**src/rtl/uart_bus_bridge.sv**
```systemverilog
// uart_bus_bridge: turns framed bytes from a UART receiver into single
// peripheral bus accesses and returns a response frame to the transmitter.
// Frame: cmd, addr_hi, addr_lo, then for writes 4 data bytes MSB first.
// Handshakes: rxDataAvailable is a one-cycle strobe that is sampled every
// cycle with no back-pressure. A tx byte is taken on the cycle where
// txDataAvailable && !txBusy. A bus access completes on the first
// BUS cycle with peripheralBus_busy low.
module uart_bus_bridge #(
    parameter int BUS_TIMEOUT   = 255,
    parameter int FRAME_TIMEOUT = 16'hFFFF
) (
    input  logic        clk,
    input  logic        rst_n,
    input  logic [7:0]  rxData,
    input  logic        rxDataAvailable,
    output logic [7:0]  txData,
    output logic        txDataAvailable,
    input  logic        txBusy,
    output logic        peripheralEnable,
    output logic        peripheralBus_we,
    output logic        peripheralBus_oe,
    input  logic        peripheralBus_busy,
    output logic [15:0] peripheralBus_address,
    output logic [3:0]  peripheralBus_byteSelect,
    output logic [31:0] peripheralBus_dataWrite,
    input  logic [31:0] peripheralBus_dataRead,
    output logic        bridgeActive,
    output logic        rxOverrun
);

    typedef enum logic [2:0] {
        ST_IDLE   = 3'd0,
        ST_ADDR_H = 3'd1,
        ST_ADDR_L = 3'd2,
        ST_DATA   = 3'd3,
        ST_BUS    = 3'd4,
        ST_RESP   = 3'd5
    } state_e;

    localparam int              BCW        = (BUS_TIMEOUT > 1) ? $clog2(BUS_TIMEOUT) : 1;
    localparam logic [BCW-1:0]  BUS_LAST   = BCW'(BUS_TIMEOUT - 1);
    localparam logic [15:0]     FRAME_LAST = 16'(FRAME_TIMEOUT - 1);
    localparam logic [7:0]      ACK        = 8'h06;
    localparam logic [7:0]      NAK        = 8'h15;

    state_e          state_q, state_d;
    logic [1:0]      rst_sync_q;
    logic            is_write_q, is_write_d;
    logic [3:0]      bs_q, bs_d;
    logic [15:0]     addr_q, addr_d;
    logic [31:0]     wdata_q, wdata_d;
    logic [1:0]      byte_cnt_q, byte_cnt_d;
    logic [15:0]     frame_cnt_q, frame_cnt_d;
    logic [BCW-1:0]  bus_cnt_q, bus_cnt_d;
    logic [31:0]     resp_q, resp_d;
    logic [1:0]      resp_left_q, resp_left_d;
    logic            overrun_q, overrun_d;

    logic            rx_stb;
    logic            cmd_ok;
    logic            tx_accept;
    logic            frame_expired;

    // Strobes are ignored until the released reset has crossed both sync flops.
    assign rx_stb        = rxDataAvailable & rst_sync_q[1];
    assign cmd_ok        = (rxData[3:1] == 3'b000);
    assign tx_accept     = (state_q == ST_RESP) & ~txBusy;
    assign frame_expired = (frame_cnt_q == FRAME_LAST);

    // Reset release synchroniser; assertion stays asynchronous.
    always_ff @(posedge clk or negedge rst_n) begin
        if (!rst_n) rst_sync_q <= 2'b00;
        else        rst_sync_q <= {rst_sync_q[0], 1'b1};
    end

    // State register.
    always_ff @(posedge clk or negedge rst_n) begin
        if (!rst_n) state_q <= ST_IDLE;
        else        state_q <= state_d;
    end

    // Next-state logic.
    always_comb begin
        state_d = state_q;
        case (state_q)
            ST_IDLE: begin
                if (rx_stb) state_d = cmd_ok ? ST_ADDR_H : ST_RESP;
            end
            ST_ADDR_H: begin
                if (rx_stb)             state_d = ST_ADDR_L;
                else if (frame_expired) state_d = ST_IDLE;
            end
            ST_ADDR_L: begin
                if (rx_stb)             state_d = is_write_q ? ST_DATA : ST_BUS;
                else if (frame_expired) state_d = ST_IDLE;
            end
            ST_DATA: begin
                if (rx_stb) begin
                    if (byte_cnt_q == 2'd3) state_d = ST_BUS;
                end else if (frame_expired) begin
                    state_d = ST_IDLE;
                end
            end
            ST_BUS: begin
                if (!peripheralBus_busy || bus_cnt_q == BUS_LAST) state_d = ST_RESP;
            end
            ST_RESP: begin
                if (tx_accept && resp_left_q == 2'd0) state_d = ST_IDLE;
            end
            default: state_d = ST_IDLE;
        endcase
    end

    // Output decode from the current state and held frame registers.
    always_comb begin
        peripheralEnable         = (state_q == ST_BUS);
        peripheralBus_we         = (state_q == ST_BUS) &  is_write_q;
        peripheralBus_oe         = (state_q == ST_BUS) & ~is_write_q;
        peripheralBus_address    = addr_q;
        peripheralBus_byteSelect = bs_q;
        peripheralBus_dataWrite  = wdata_q;
        txDataAvailable          = (state_q == ST_RESP);
        txData                   = (state_q == ST_RESP) ? resp_q[31:24] : 8'h00;
        bridgeActive             = (state_q != ST_IDLE);
        rxOverrun                = overrun_q;
    end

    // Datapath next values: frame capture, timeouts, response shifting.
    always_comb begin
        is_write_d  = is_write_q;
        bs_d        = bs_q;
        addr_d      = addr_q;
        wdata_d     = wdata_q;
        byte_cnt_d  = byte_cnt_q;
        frame_cnt_d = 16'd0;
        bus_cnt_d   = '0;
        resp_d      = resp_q;
        resp_left_d = resp_left_q;
        overrun_d   = overrun_q;
        case (state_q)
            ST_IDLE: begin
                if (rx_stb) begin
                    if (cmd_ok) begin
                        is_write_d = rxData[0];
                        bs_d       = rxData[7:4];
                        wdata_d    = 32'd0;
                    end else begin
                        resp_d      = {NAK, 24'd0};
                        resp_left_d = 2'd0;
                    end
                end
            end
            ST_ADDR_H: begin
                frame_cnt_d = rx_stb ? 16'd0 : frame_cnt_q + 16'd1;
                if (rx_stb) addr_d[15:8] = rxData;
            end
            ST_ADDR_L: begin
                frame_cnt_d = rx_stb ? 16'd0 : frame_cnt_q + 16'd1;
                if (rx_stb) begin
                    addr_d[7:0] = rxData;
                    byte_cnt_d  = 2'd0;
                end
            end
            ST_DATA: begin
                frame_cnt_d = rx_stb ? 16'd0 : frame_cnt_q + 16'd1;
                if (rx_stb) begin
                    wdata_d    = {wdata_q[23:0], rxData};
                    byte_cnt_d = byte_cnt_q + 2'd1;
                end
            end
            ST_BUS: begin
                overrun_d = overrun_q | rx_stb;
                if (!peripheralBus_busy) begin
                    if (is_write_q) begin
                        resp_d      = {ACK, 24'd0};
                        resp_left_d = 2'd0;
                    end else begin
                        resp_d      = peripheralBus_dataRead;
                        resp_left_d = 2'd3;
                    end
                end else if (bus_cnt_q == BUS_LAST) begin
                    resp_d      = {NAK, 24'd0};
                    resp_left_d = 2'd0;
                end else begin
                    bus_cnt_d = bus_cnt_q + BCW'(1);
                end
            end
            ST_RESP: begin
                overrun_d = overrun_q | rx_stb;
                if (tx_accept) begin
                    resp_d = {resp_q[23:0], 8'h00};
                    if (resp_left_q != 2'd0) resp_left_d = resp_left_q - 2'd1;
                end
            end
            default: ;
        endcase
    end

    // Datapath registers.
    always_ff @(posedge clk or negedge rst_n) begin
        if (!rst_n) begin
            is_write_q  <= 1'b0;
            bs_q        <= 4'd0;
            addr_q      <= 16'd0;
            wdata_q     <= 32'd0;
            byte_cnt_q  <= 2'd0;
            frame_cnt_q <= 16'd0;
            bus_cnt_q   <= '0;
            resp_q      <= 32'd0;
            resp_left_q <= 2'd0;
            overrun_q   <= 1'b0;
        end else begin
            is_write_q  <= is_write_d;
            bs_q        <= bs_d;
            addr_q      <= addr_d;
            wdata_q     <= wdata_d;
            byte_cnt_q  <= byte_cnt_d;
            frame_cnt_q <= frame_cnt_d;
            bus_cnt_q   <= bus_cnt_d;
            resp_q      <= resp_d;
            resp_left_q <= resp_left_d;
            overrun_q   <= overrun_d;
        end
    end

endmodule

```
**config.mk**
```make
export PLATFORM = ihp-sg13g2
export DESIGN_NAME = uart_bus_bridge
export DESIGN_NICKNAME = d
export VERILOG_FILES = /design/src/rtl/uart_bus_bridge.sv
export SDC_FILE = /design/constraint.sdc
export NUM_CORES = 1
export LEC_CHECK = 0
export BUFFER_PORTS_ARGS = -buffer_cell sg13g2_buf_2
export CORE_MARGIN = 22
export CORE_UTILIZATION = 50
export CTS_BUF_LIST = sg13g2_buf_16
export CTS_CLUSTER_DIAMETER = 60
export DETAILED_ROUTE_END_ITERATION = 6
export GPL_ROUTABILITY_DRIVEN = 1
export PLACE_DENSITY = 0.78
export SYNTH_ARGS = -nofsm -noshare
export SYNTH_HDL_FRONTEND = slang
export SYNTH_SLANG_ARGS = --single-unit
```
**constraint.sdc**
```tcl
create_clock -name clk -period 1.2 [get_ports clk]
set_input_delay 0.06 -clock clk [delete_from_list [all_inputs] [get_ports clk]]
set_output_delay 0.06 -clock clk [all_outputs]
set_load 0.02 [all_outputs]
```
==> results.tsv, run 1 <==
metric	value	unit
number_of_slew_limit_violations_in_the_final_report	0	
die_outline_width	186	um
tapCellCount	0	
pwr-share-seq	37.6	%
grt_pass1_wl	36100	um
synth-seq-area-share	58.1	%
drt_wl_total	26200	um
finalClockSkew	0.0129	ns
drv_fanout	1	
detailed_route_vias_per_instance	6.47	
ant_nets	0	
antenna_violations_before_repair	0	
numClockSinks	119	
place_area	11400	um2
min_period_over_period	111	%
syn_to_final_growth	43.8	%
clkLatencyLatePin	0.29	ns
drt_pre_antenna_iters	5	
synth_seq_cells	119	
hold_violations	0	
power_density	1280	nW/um2
cell_types_with_the_largest_area_share_after_synthesis	dfrbpq_1 (58%), mux2_1 (8.3%), nand2_1 (6.8%)	
critical_path_peak_fanout	7	
yosys.area.top_type	dfrbpq_1	
nets	833	
post_drt_wl_per_cell	33.0	um
grt.overflow.total	0	
metal4_length	2670	um
failed_checks	max-fanout violations, negative setup slack	
num_vias	5147	
timing.max_slew.rel_slack	88.7	%
worst_hold_path_type	in -> reg	
place.port_buffers	110	
chipHeight	186	um
timing_worst_setup_path_type	reg -> reg	
max_buffers_root_to_sink	3	
share_comb_of_total_power	19.5	%
post-synth-top-count-cell	dfrbpq_1	
gr-usage-all-layers	9.36	%
final_critical_path_setup_slack	-0.135	ns
detailedPlace.worstSlack	-0.0456	ns
synth.top_cells.by_count	dfrbpq_1 (119), nand2_1 (94), o21ai_1 (48)	
worstPathArrival	1.50	ns
dp.final_hpwl	14800	um
share_of_final_layout_standard_cells_stronger_than_drive_strength_1	29.1	%
htree_num_levels	5	
startpoint_type	flop	
yosys_warnings	1	
total_leakage_power	0.502	uW
route.detailed.drc	0	
period_needed	1.34	ns
cts_made_buffers	49	
fp-row-count	37	
floorplan.die_area	34500	um2
ir_drop	0.0102	V
io-pin-count	111	
max_cap_viol_count	0	
initial_core_utilization	50.8	%
internal_portion_of_total_power	14200	uW
highest_layer	Metal5	
tritoncts_clock_tree	done	
design.core.area	19700	um2
synthesis.instances	530	
clock_pin_transition_on_the_worst_setup_and_hold_timing_paths	0.02	ns
maximum_number_of_pins_on_one_net_before_global_route_repair	17	
critical_path.max_stage_delay	0.20	ns
synthFlopType	dfrbpq_1	
avgSynthCellArea	18.9	um2
swShare	23.0	%
cts-root-buf	buf_16	
worst-slew-pin-transition	0.282	ns
timing.critical_path.cells	nand2b_1 -> buf_2 -> nor4_2 -> buf_2 -> buf_8 -> buf_1 -> buf_1 -> a22oi_1 -> inv_1 -> mux2_1	
max_clock_freq	749	MHz
run_status	finished with violations	
synthesis.nets	575	
synthDominantCellAreaShare	58.1	%
grt_pass1_vias	4959	
rsz_0062_raised_after_global_routing	true	
end_kind	flop	
required	1.37	ns
synth_cell_type_count	34	
synth.cell_area	10000	um2
gp_congestion	0.521	
metal3RoutedLength	9380	um
report.final.setup_viol	44	
layout.filler_cells	699	
p_switching	4240	uW
detail_route.iter0.violations	430	
cell_type_of_the_slowest_stage_on_the_worst_timing_path	dfrbpq_2	
route.layer.metal2.wl	14100	um
antenna_diode_count	0	
p_clk_share	42.9	%
stdcell_area	14400	um2
[metal layers]
layer / vias to the layer above / track usage, %
Metal3: 312 / 12.3
Metal2: 2441 / 26.0
Metal4: 6 / 0.982
Metal1: 2388 / -
Metal5: - / 0
[worst paths after layout]
check	from	end	slack, ns	cells after the start
max	state_q[2]	resp_q[14]	-0.14	10
min	rxData[4]	peripheralBus_address[12]	0.03	2
max reg2reg	state_q[2]	resp_q[14]	-0.14	10
min reg2reg	rst_sync_q[0]	rst_sync_q[1]	0.20	0
max in group asynchronous	rst_n	resp_q[1]	0.66	3
min in group asynchronous	rst_n	rxOverrun	0.14	2
[critical path, delay by kind of cell, from the launching register on]
| kind | cells | cell delay (ns) |
|---|---|---|
| buffers and inverters | 6 | 0.58 |
| AND/OR/NAND/NOR | 2 | 0.25 |
| flip-flops | 1 | 0.20 |
| multiplexers | 1 | 0.09 |
| AO/OA/AOI/OAI | 1 | 0.08 |
[repair_timing]
| action | CTS | global route |
|---|---|---|
| resized for setup | 21 | 42 |
| hold endpoints to repair | 23 | 0 |
| cloned | 0 | 0 |
| hold buffers | 15 | 0 |
| pin swaps | 8 | 23 |
| setup buffers | 10 | 16 |
| endpoints found under the setup margin | 85 | 107 |
[flip-flops by register name, summed over array words and instances (netlist names)]
register and flops:
rxOverrun 1, rst_sync_q 2, frame_cnt_q 16, peripheralBus_byteSelect 4, is_write_q 1, byte_cnt_q 2, peripheralBus_dataWrite 32, resp_q 32
resp_left_q 2, peripheralBus_address 16, state_q 3, bus_cnt_q 8
[cell usage in the layout (no fill, tap or decap), types with 2 or more instances in the layout]
cell,instances
buf_2,127
dfrbpq_1,116
nand2_1,91
buf_1,67
buf_16,49
o21ai_1,48
mux2_1,46
inv_1,45
nor2_1,32
a22oi_1,24
buf_8,22
dlygate4sd3_1,15
xor2_1,13
nand4_1,9
nand3_1,9
and2_1,9
buf_4,9
xnor2_1,8
a21oi_1,7
nor2_2,5
nand2b_1,4
nor3_1,4
a21o_1,4
nand2_2,4
or2_1,3
a21oi_2,3
nor3_2,3
and2_2,3
dfrbpq_2,3
nor2b_1,2
nor4_1,2
and3_1,2
or3_1,2
[power groups by stage]
stage                     Clock (uW)  Sequential (uW)  Combinational (uW)
after CTS                       7840             6900                3240
final                           7910             6940                3590
after global routing            8100             6990                3790
after global placement             0             6880                2850
after floorplan                    0             7040                1870
after detailed placement           0             6910                2930
[cells by family (layout without fill, tap and decap cells)]
group / count (synthesis) / after routing / share of synthesized area (%)
AO/OA/AOI/OAI: 86 / 86 / 8.40
multiplexers: 46 / 46 / 8.32
XOR/XNOR: 21 / 21 / 3.04
flip-flops: 119 / 119 / 58.1
AND/OR/NAND/NOR: 187 / 187 / 15.3
other: 1 / 1 / 0.0724
buffers and inverters: 70 / 335 / 6.71
[cell type report]
class	count	area (um2)	area share [%]
Clock buffer	49	2220	15.4
Clock inverter	9	49.0	0.340
Inverter	37	203	1.41
Multi-Input combinational cell	340	3570	24.7
Sequential cell	119	5840	40.5
Tie cell	1	7.26	0.0503
Timing Repair Buffer	240	2530	17.6
[metrics by stage]
stage / utilization [%] / power [uW] / std cells / TNS (ns) / hold slack (ns)
6_report: 73.0 / 18400 / 795 / -1.87 / 0.0259
5_1_grt: 73.0 / 18900 / 795 / -6.41 / 0.0211
4_1_cts: 71.4 / 18000 / 780 / -0.0400 / 0.00285
3_5_place_dp: 57.6 / 9840 / 698 / -0.622 / 0.188
3_3_place_gp: 57.6 / 9730 / 698 / -0.0239 / 0.187
2_1_floorplan: - / 8910 / 530 / 0 / 0.156
Note: power is estimated with default switching activity, not from simulation.
==> inputs of run 2 (changes only) <==
==> config.mk (replaced) <==
export PLATFORM = ihp-sg13g2
export DESIGN_NAME = uart_bus_bridge
export DESIGN_NICKNAME = d
export VERILOG_FILES = /design/src/rtl/uart_bus_bridge.sv
export SDC_FILE = /design/constraint.sdc
export NUM_CORES = 1
export LEC_CHECK = 0
export CELL_PAD_IN_SITES_DETAIL_PLACEMENT = 0
export CELL_PAD_IN_SITES_GLOBAL_PLACEMENT = 1
export CORE_MARGIN = 22
export CORE_UTILIZATION = 45
export CTS_BUF_LIST = sg13g2_buf_16
export CTS_CLUSTER_DIAMETER = 60
export DETAILED_ROUTE_END_ITERATION = 6
export DONT_BUFFER_PORTS = 1
export GPL_ROUTABILITY_DRIVEN = 1
export PLACE_DENSITY_LB_ADDON = 0.1
export SYNTH_ARGS = -nofsm -noshare
export SYNTH_HDL_FRONTEND = slang
export SYNTH_SLANG_ARGS = --single-unit
==> results.tsv, run 2 (synthesized netlist as in run 1, its figures left out) <==
metric	value	unit
drt_wl_total	19400	um
max_cap_viol_count	0	
worstPathArrival	1.11	ns
report.final.setup_viol	0	
route.detailed.drc	0	
clock_pin_transition_on_the_worst_setup_and_hold_timing_paths	0.02	ns
io-pin-count	111	
critical_path_buf_inv_count	3	
critical_path_peak_fanout	8	
grt_pass1_wl	29300	um
share_comb_of_total_power	14.9	%
most-common-layout-cells	dfrbpq_1 (116), nand2_1 (92), buf_1 (54)	
timing.critical_path.cells	nand2b_2 -> buf_8 -> nor2_2 -> buf_4 -> buf_1 -> and2_2	
gp_congestion	0.516	
htree_num_levels	5	
total_leakage_power	0.658	uW
initial_core_utilization	45.7	%
detailed_route_vias_per_instance	5.87	
floorplan.die_area	37400	um2
ant_nets	0	
die_outline_width	193	um
grt.overflow.total	0	
max_buffers_root_to_sink	3	
finalClockSkew	0.00501	ns
swShare	21.1	%
tapCellCount	0	
grt_pass1_vias	4322	
route.layer.metal2.wl	11100	um
max_clock_freq	858	MHz
place.port_buffers	0	
critPathTopFamily	buffers and inverters	
p_clk_share	44.3	%
number_of_slew_limit_violations_in_the_final_report	0	
timing.max_slew.rel_slack	89.3	%
layout.cells.most_common	dfrbpq_1	
nets	722	
period_needed	1.17	ns
worst-slew-pin-transition	0.269	ns
drv_fanout	2	
p_switching	3730	uW
post_drt_wl_per_cell	28.4	um
hold_violations	74	
gr-usage-all-layers	6.90	%
run_status	finished with violations	
multi_input_comb_area	3560	um2
regArea	5840	um2
cell_type_of_the_slowest_stage_on_the_worst_timing_path	dfrbpq_2	
antenna_violations_before_repair	0	
num_vias	4014	
hold_worst_slack	-0.0836	ns
min_period_over_period	97.1	%
detailedPlace.worstSlack	0.0190	ns
ir_drop	0.0187	V
required	1.14	ns
syn_to_final_growth	35.5	%
drt_pre_antenna_iters	4	
critical_path.max_stage_delay	0.18	ns
design.core.area	21900	um2
chipHeight	193	um
maximum_number_of_pins_on_one_net_before_global_route_repair	120	
antenna_diode_count	0	
fp-row-count	39	
rsz_0062_raised_after_global_routing	true	
internal_portion_of_total_power	13900	uW
cts_made_buffers	49	
pwr-share-seq	40.8	%
end_kind	primary output	
final_critical_path_setup_slack	0.0348	ns
dp.final_hpwl	13100	um
layout.filler_cells	1030	
cts-root-buf	buf_16	
clkLatencyLatePin	0.28	ns
startpoint_type	flop	
failed_checks	negative hold slack, max-fanout violations	
detail_route.iter0.violations	167	
metal4_length	59	um
numClockSinks	119	
tritoncts_clock_tree	done	
metal3RoutedLength	8220	um
worst_hold_path_type	in -> async	
share_of_final_layout_standard_cells_stronger_than_drive_strength_1	15.9	%
timing_worst_setup_path_type	reg -> out	
power_density	1300	nW/um2
## run 2: power groups by stage
stage	clock, uW	combinational, uW	sequential, uW
after floorplan	0	1870	7040
after global placement	0	2270	7240
after detailed placement	0	2290	7250
after CTS	7860	2500	7210
after global routing	8070	2870	7260
final	7820	2630	7200
## run 2: layout make-up
cell class                      instances  area share [%]
Timing Repair Buffer                  129            12.6
Tie cell                                1          0.0534
Clock inverter                          9           0.361
Multi-Input combinational cell        340            26.2
Sequential cell                       119            43.0
Inverter                               37            1.52
Clock buffer                           49            16.4
## run 2: worst paths after layout
path	start	endpoint	slack (ns)	cells past startpoint
max	state_q[1]	txData[1]	0.03	6
min	rst_n	resp_q[20]	-0.08	0
max reg2reg	state_q[2]	resp_q[20]	0.04	8
min reg2reg	rst_sync_q[0]	rst_sync_q[1]	0.19	0
max in group asynchronous	rst_n	resp_q[29]	0.68	1
min in group clk	peripheralBus_dataRead[11]	resp_q[11]	0.02	3
## run 2: what timing repair did
action | in CTS | in global routing
endpoints found under the hold margin | 102 | 36
resized for setup | 14 | 18
pin swaps | 1 | 5
hold buffers | 37 | 3
setup endpoints to repair | 9 | 69
setup buffers | 6 | 9
## run 2: stage by stage
step / TNS (ns) / total power (uW) / instance area [um2] / util (%) / cells
final: 0 / 17700 / 13600 / 61.9 / 684
after global routing: -0.681 / 18200 / 13600 / 61.9 / 684
after CTS: 0 / 17600 / 13300 / 60.8 / 672
after detailed placement: 0 / 9540 / 10400 / 47.3 / 571
after global placement: 0 / 9510 / 10400 / 47.3 / 571
after floorplan: 0 / 8910 / 10000 / - / 530
## run 2: layer usage
| layer | share of wire (%) | vias to the layer above | track usage [%] |
|---|---|---|---|
| Metal5 | 0 | - | 0 |
| Metal4 | 0.30 | 0 | 0 |
| Metal3 | 42 | 10 | 10.4 |
| Metal2 | 57 | 1834 | 18.1 |
| Metal1 | - | 2170 | - |
==> inputs of run 3 (changes only) <==
--- a/config.mk
+++ b/config.mk
@@ -8,7 +8,7 @@
 export CELL_PAD_IN_SITES_DETAIL_PLACEMENT = 0
 export CELL_PAD_IN_SITES_GLOBAL_PLACEMENT = 1
 export CORE_MARGIN = 22
-export CORE_UTILIZATION = 45
+export CORE_UTILIZATION = 50
 export CTS_BUF_LIST = sg13g2_buf_16
 export CTS_CLUSTER_DIAMETER = 60
 export DETAILED_ROUTE_END_ITERATION = 6
==> constraint.sdc (replaced) <==
create_clock -name clk -period 1.1 [get_ports clk]
set_input_delay 0.055 -clock clk [delete_from_list [all_inputs] [get_ports clk]]
set_output_delay 0.055 -clock clk [all_outputs]
set_load 0.02 [all_outputs]
==> results.tsv, run 3 (synthesized netlist as in run 1, its figures left out) <==
metric	value	unit
final_critical_path_setup_slack	-0.0647	ns
critPathTopFamily	buffers and inverters	
critical_path_buf_inv_count	4	
finalClockSkew	0.00368	ns
hold_violations	93	
route.layer.metal2.wl	11700	um
worst-slew-pin-transition	0.562	ns
clock_pin_transition_on_the_worst_setup_and_hold_timing_paths	0.02	ns
chipHeight	186	um
maximum_number_of_pins_on_one_net_before_global_route_repair	120	
nets	744	
cell_type_of_the_slowest_stage_on_the_worst_timing_path	dfrbpq_2	
critical_path.reg2reg.endpoint	resp_q[14]	
metal4_length	286	um
required	1.04	ns
end_kind	primary output	
failed_checks	negative hold slack, max-fanout violations, negative setup slack	
num_vias	4164	
detail_route.iter0.violations	209	
fp-row-count	37	
gr-usage-all-layers	7.73	%
timing.reg2reg.setup_slack	-0.06	ns
ir_drop	0.0315	V
layout.cells.most_common	dfrbpq_1	
drt_wl_total	20100	um
max_buffers_root_to_sink	3	
timing.critical_path.depth	7	
cts_made_buffers	49	
clkLatencyLatePin	0.28	ns
worstPathArrival	1.11	ns
gp_congestion	0.515	
layout.filler_cells	827	
grt.overflow.total	0	
dp.final_hpwl	12900	um
max_clock_freq	859	MHz
post_drt_wl_per_cell	28.4	um
tritoncts_clock_tree	done	
number_of_slew_limit_violations_in_the_final_report	0	
cp_common_cell	buf_8	
drv_fanout	2	
multi_input_comb_area	3590	um2
hold_worst_slack	-0.0916	ns
htree_num_levels	5	
critical_path.max_stage_delay	0.20	ns
initial_core_utilization	50.8	%
grt_pass1_wl	30000	um
numClockSinks	119	
design.core.area	19700	um2
min_period_over_period	106	%
post-route-util	71.2	%
startpoint_type	flop	
critical_path.startpoint	state_q[2]	
r2r-start	state_q[2]	
critical_path_peak_fanout	5	
most-common-layout-cells	dfrbpq_1 (113), nand2_1 (86), buf_1 (57)	
tapCellCount	0	
share_of_final_layout_standard_cells_stronger_than_drive_strength_1	19.8	%
metal3RoutedLength	8080	um
place.port_buffers	0	
antenna_violations_before_repair	0	
io-pin-count	111	
die_outline_width	186	um
placedCellCount	592	
timing.max_slew.rel_slack	77.6	%
grt_pass1_vias	4304	
worst_setup_path_endpoint	txData[3]	
syn_to_final_growth	40.1	%
total_leakage_power	0.503	uW
run_status	finished with violations	
fin_cells	707	
worst_hold_path_type	in -> async	
cts-root-buf	buf_16	
route.detailed.drc	0	
drt_pre_antenna_iters	4	
rsz_0062_raised_after_global_routing	true	
timing_worst_setup_path_type	reg -> out	
report.final.setup_viol	41	
max_cap_viol_count	0	
power_density	1390	nW/um2
period_needed	1.16	ns
regArea	5840	um2
antenna_diode_count	0	
floorplan.die_area	34500	um2
detailed_route_vias_per_instance	5.89	
timing.critical_path.cells	nand2b_1 -> buf_2 -> nor2_2 -> buf_8 -> buf_16 -> buf_8 -> and2_2	
worst_r2r_path_depth	8	
ant_nets	0	
run 3: cell count changes in the layout (fill, tap and decap cells not counted), moves of 3 or more:
cell      before  now
dfrbpq_2       3    6
nand2_2        3    9
buf_8         17   25
and2_1         5    2
dfrbpq_1     116  113
buf_4          6   12
nand2_1       92   86
and2_2         7   10
buf_1         54   57
run 3: cell type report:
| class | instances | area share, % |
|---|---|---|
| clock inverters | 10 | 0.387 |
| tie cells | 1 | 0.0517 |
| inverters | 37 | 1.45 |
| multi-input cells | 340 | 25.5 |
| repair buffers | 151 | 15.2 |
| clock buffers | 49 | 15.8 |
| flip-flops and latches | 119 | 41.6 |
run 3: through the flow:
| step | cell area (um2) | setup TNS, ns | power (uW) | setup WS, ns |
|---|---|---|---|---|
| final | 14000 | -1.78 | 19500 | -0.0647 |
| after global routing | 14000 | -5.48 | 20200 | -0.161 |
| after floorplan | 10000 | 0 | 9720 | 0.00778 |
| after detailed placement | 10600 | -1.80 | 10400 | -0.0691 |
| after global placement | 10600 | -0.711 | 10300 | -0.0333 |
| after CTS | 13700 | -0.420 | 19300 | -0.0646 |
run 3: what timing repair did:
action / CTS / global route
setup buffers: 9 / 7
pin swaps: 5 / 25
endpoints found under the setup margin: 47 / 103
hold buffers: 38 / 2
hold endpoints to repair: 126 / 20
gates resized for setup: 29 / 39
run 3: metal layers:
layer	global-route usage [%]	vias up	part of all wire, %
Metal1	-	2215	-
Metal2	20.6	1898	58
Metal3	11.5	51	40
Metal4	0	0	1.4
Metal5	0	-	0
run 3: worst reg2reg max path, stage delays in order (launching register included):
cell,delay [ns]
dfrbpq_2,0.20
nand2b_1,0.09
buf_2,0.11
nor4_2,0.18
buf_8,0.15
buf_16,0.08
a22oi_1,0.06
inv_1,0.05
mux2_1,0.10
run 3: worst min path at each step:
stage / startpoint / cells after the start / to
6_report: rst_n / 0 / rst_sync_q[1]
3_5_place_dp: peripheralBus_dataRead[5] / 2 / resp_q[5]
2_1_floorplan: rst_n / 0 / bus_cnt_q[0]
5_1_grt: rst_n / 0 / frame_cnt_q[2]
3_3_place_gp: peripheralBus_dataRead[6] / 2 / resp_q[6]
4_1_cts: rst_n / 0 / bus_cnt_q[3]
run 3: report_power, final:
part	switching, uW	internal (uW)
combinational	1350	1830
sequential	692	7160
clock	2050	6460
total	4100	15400
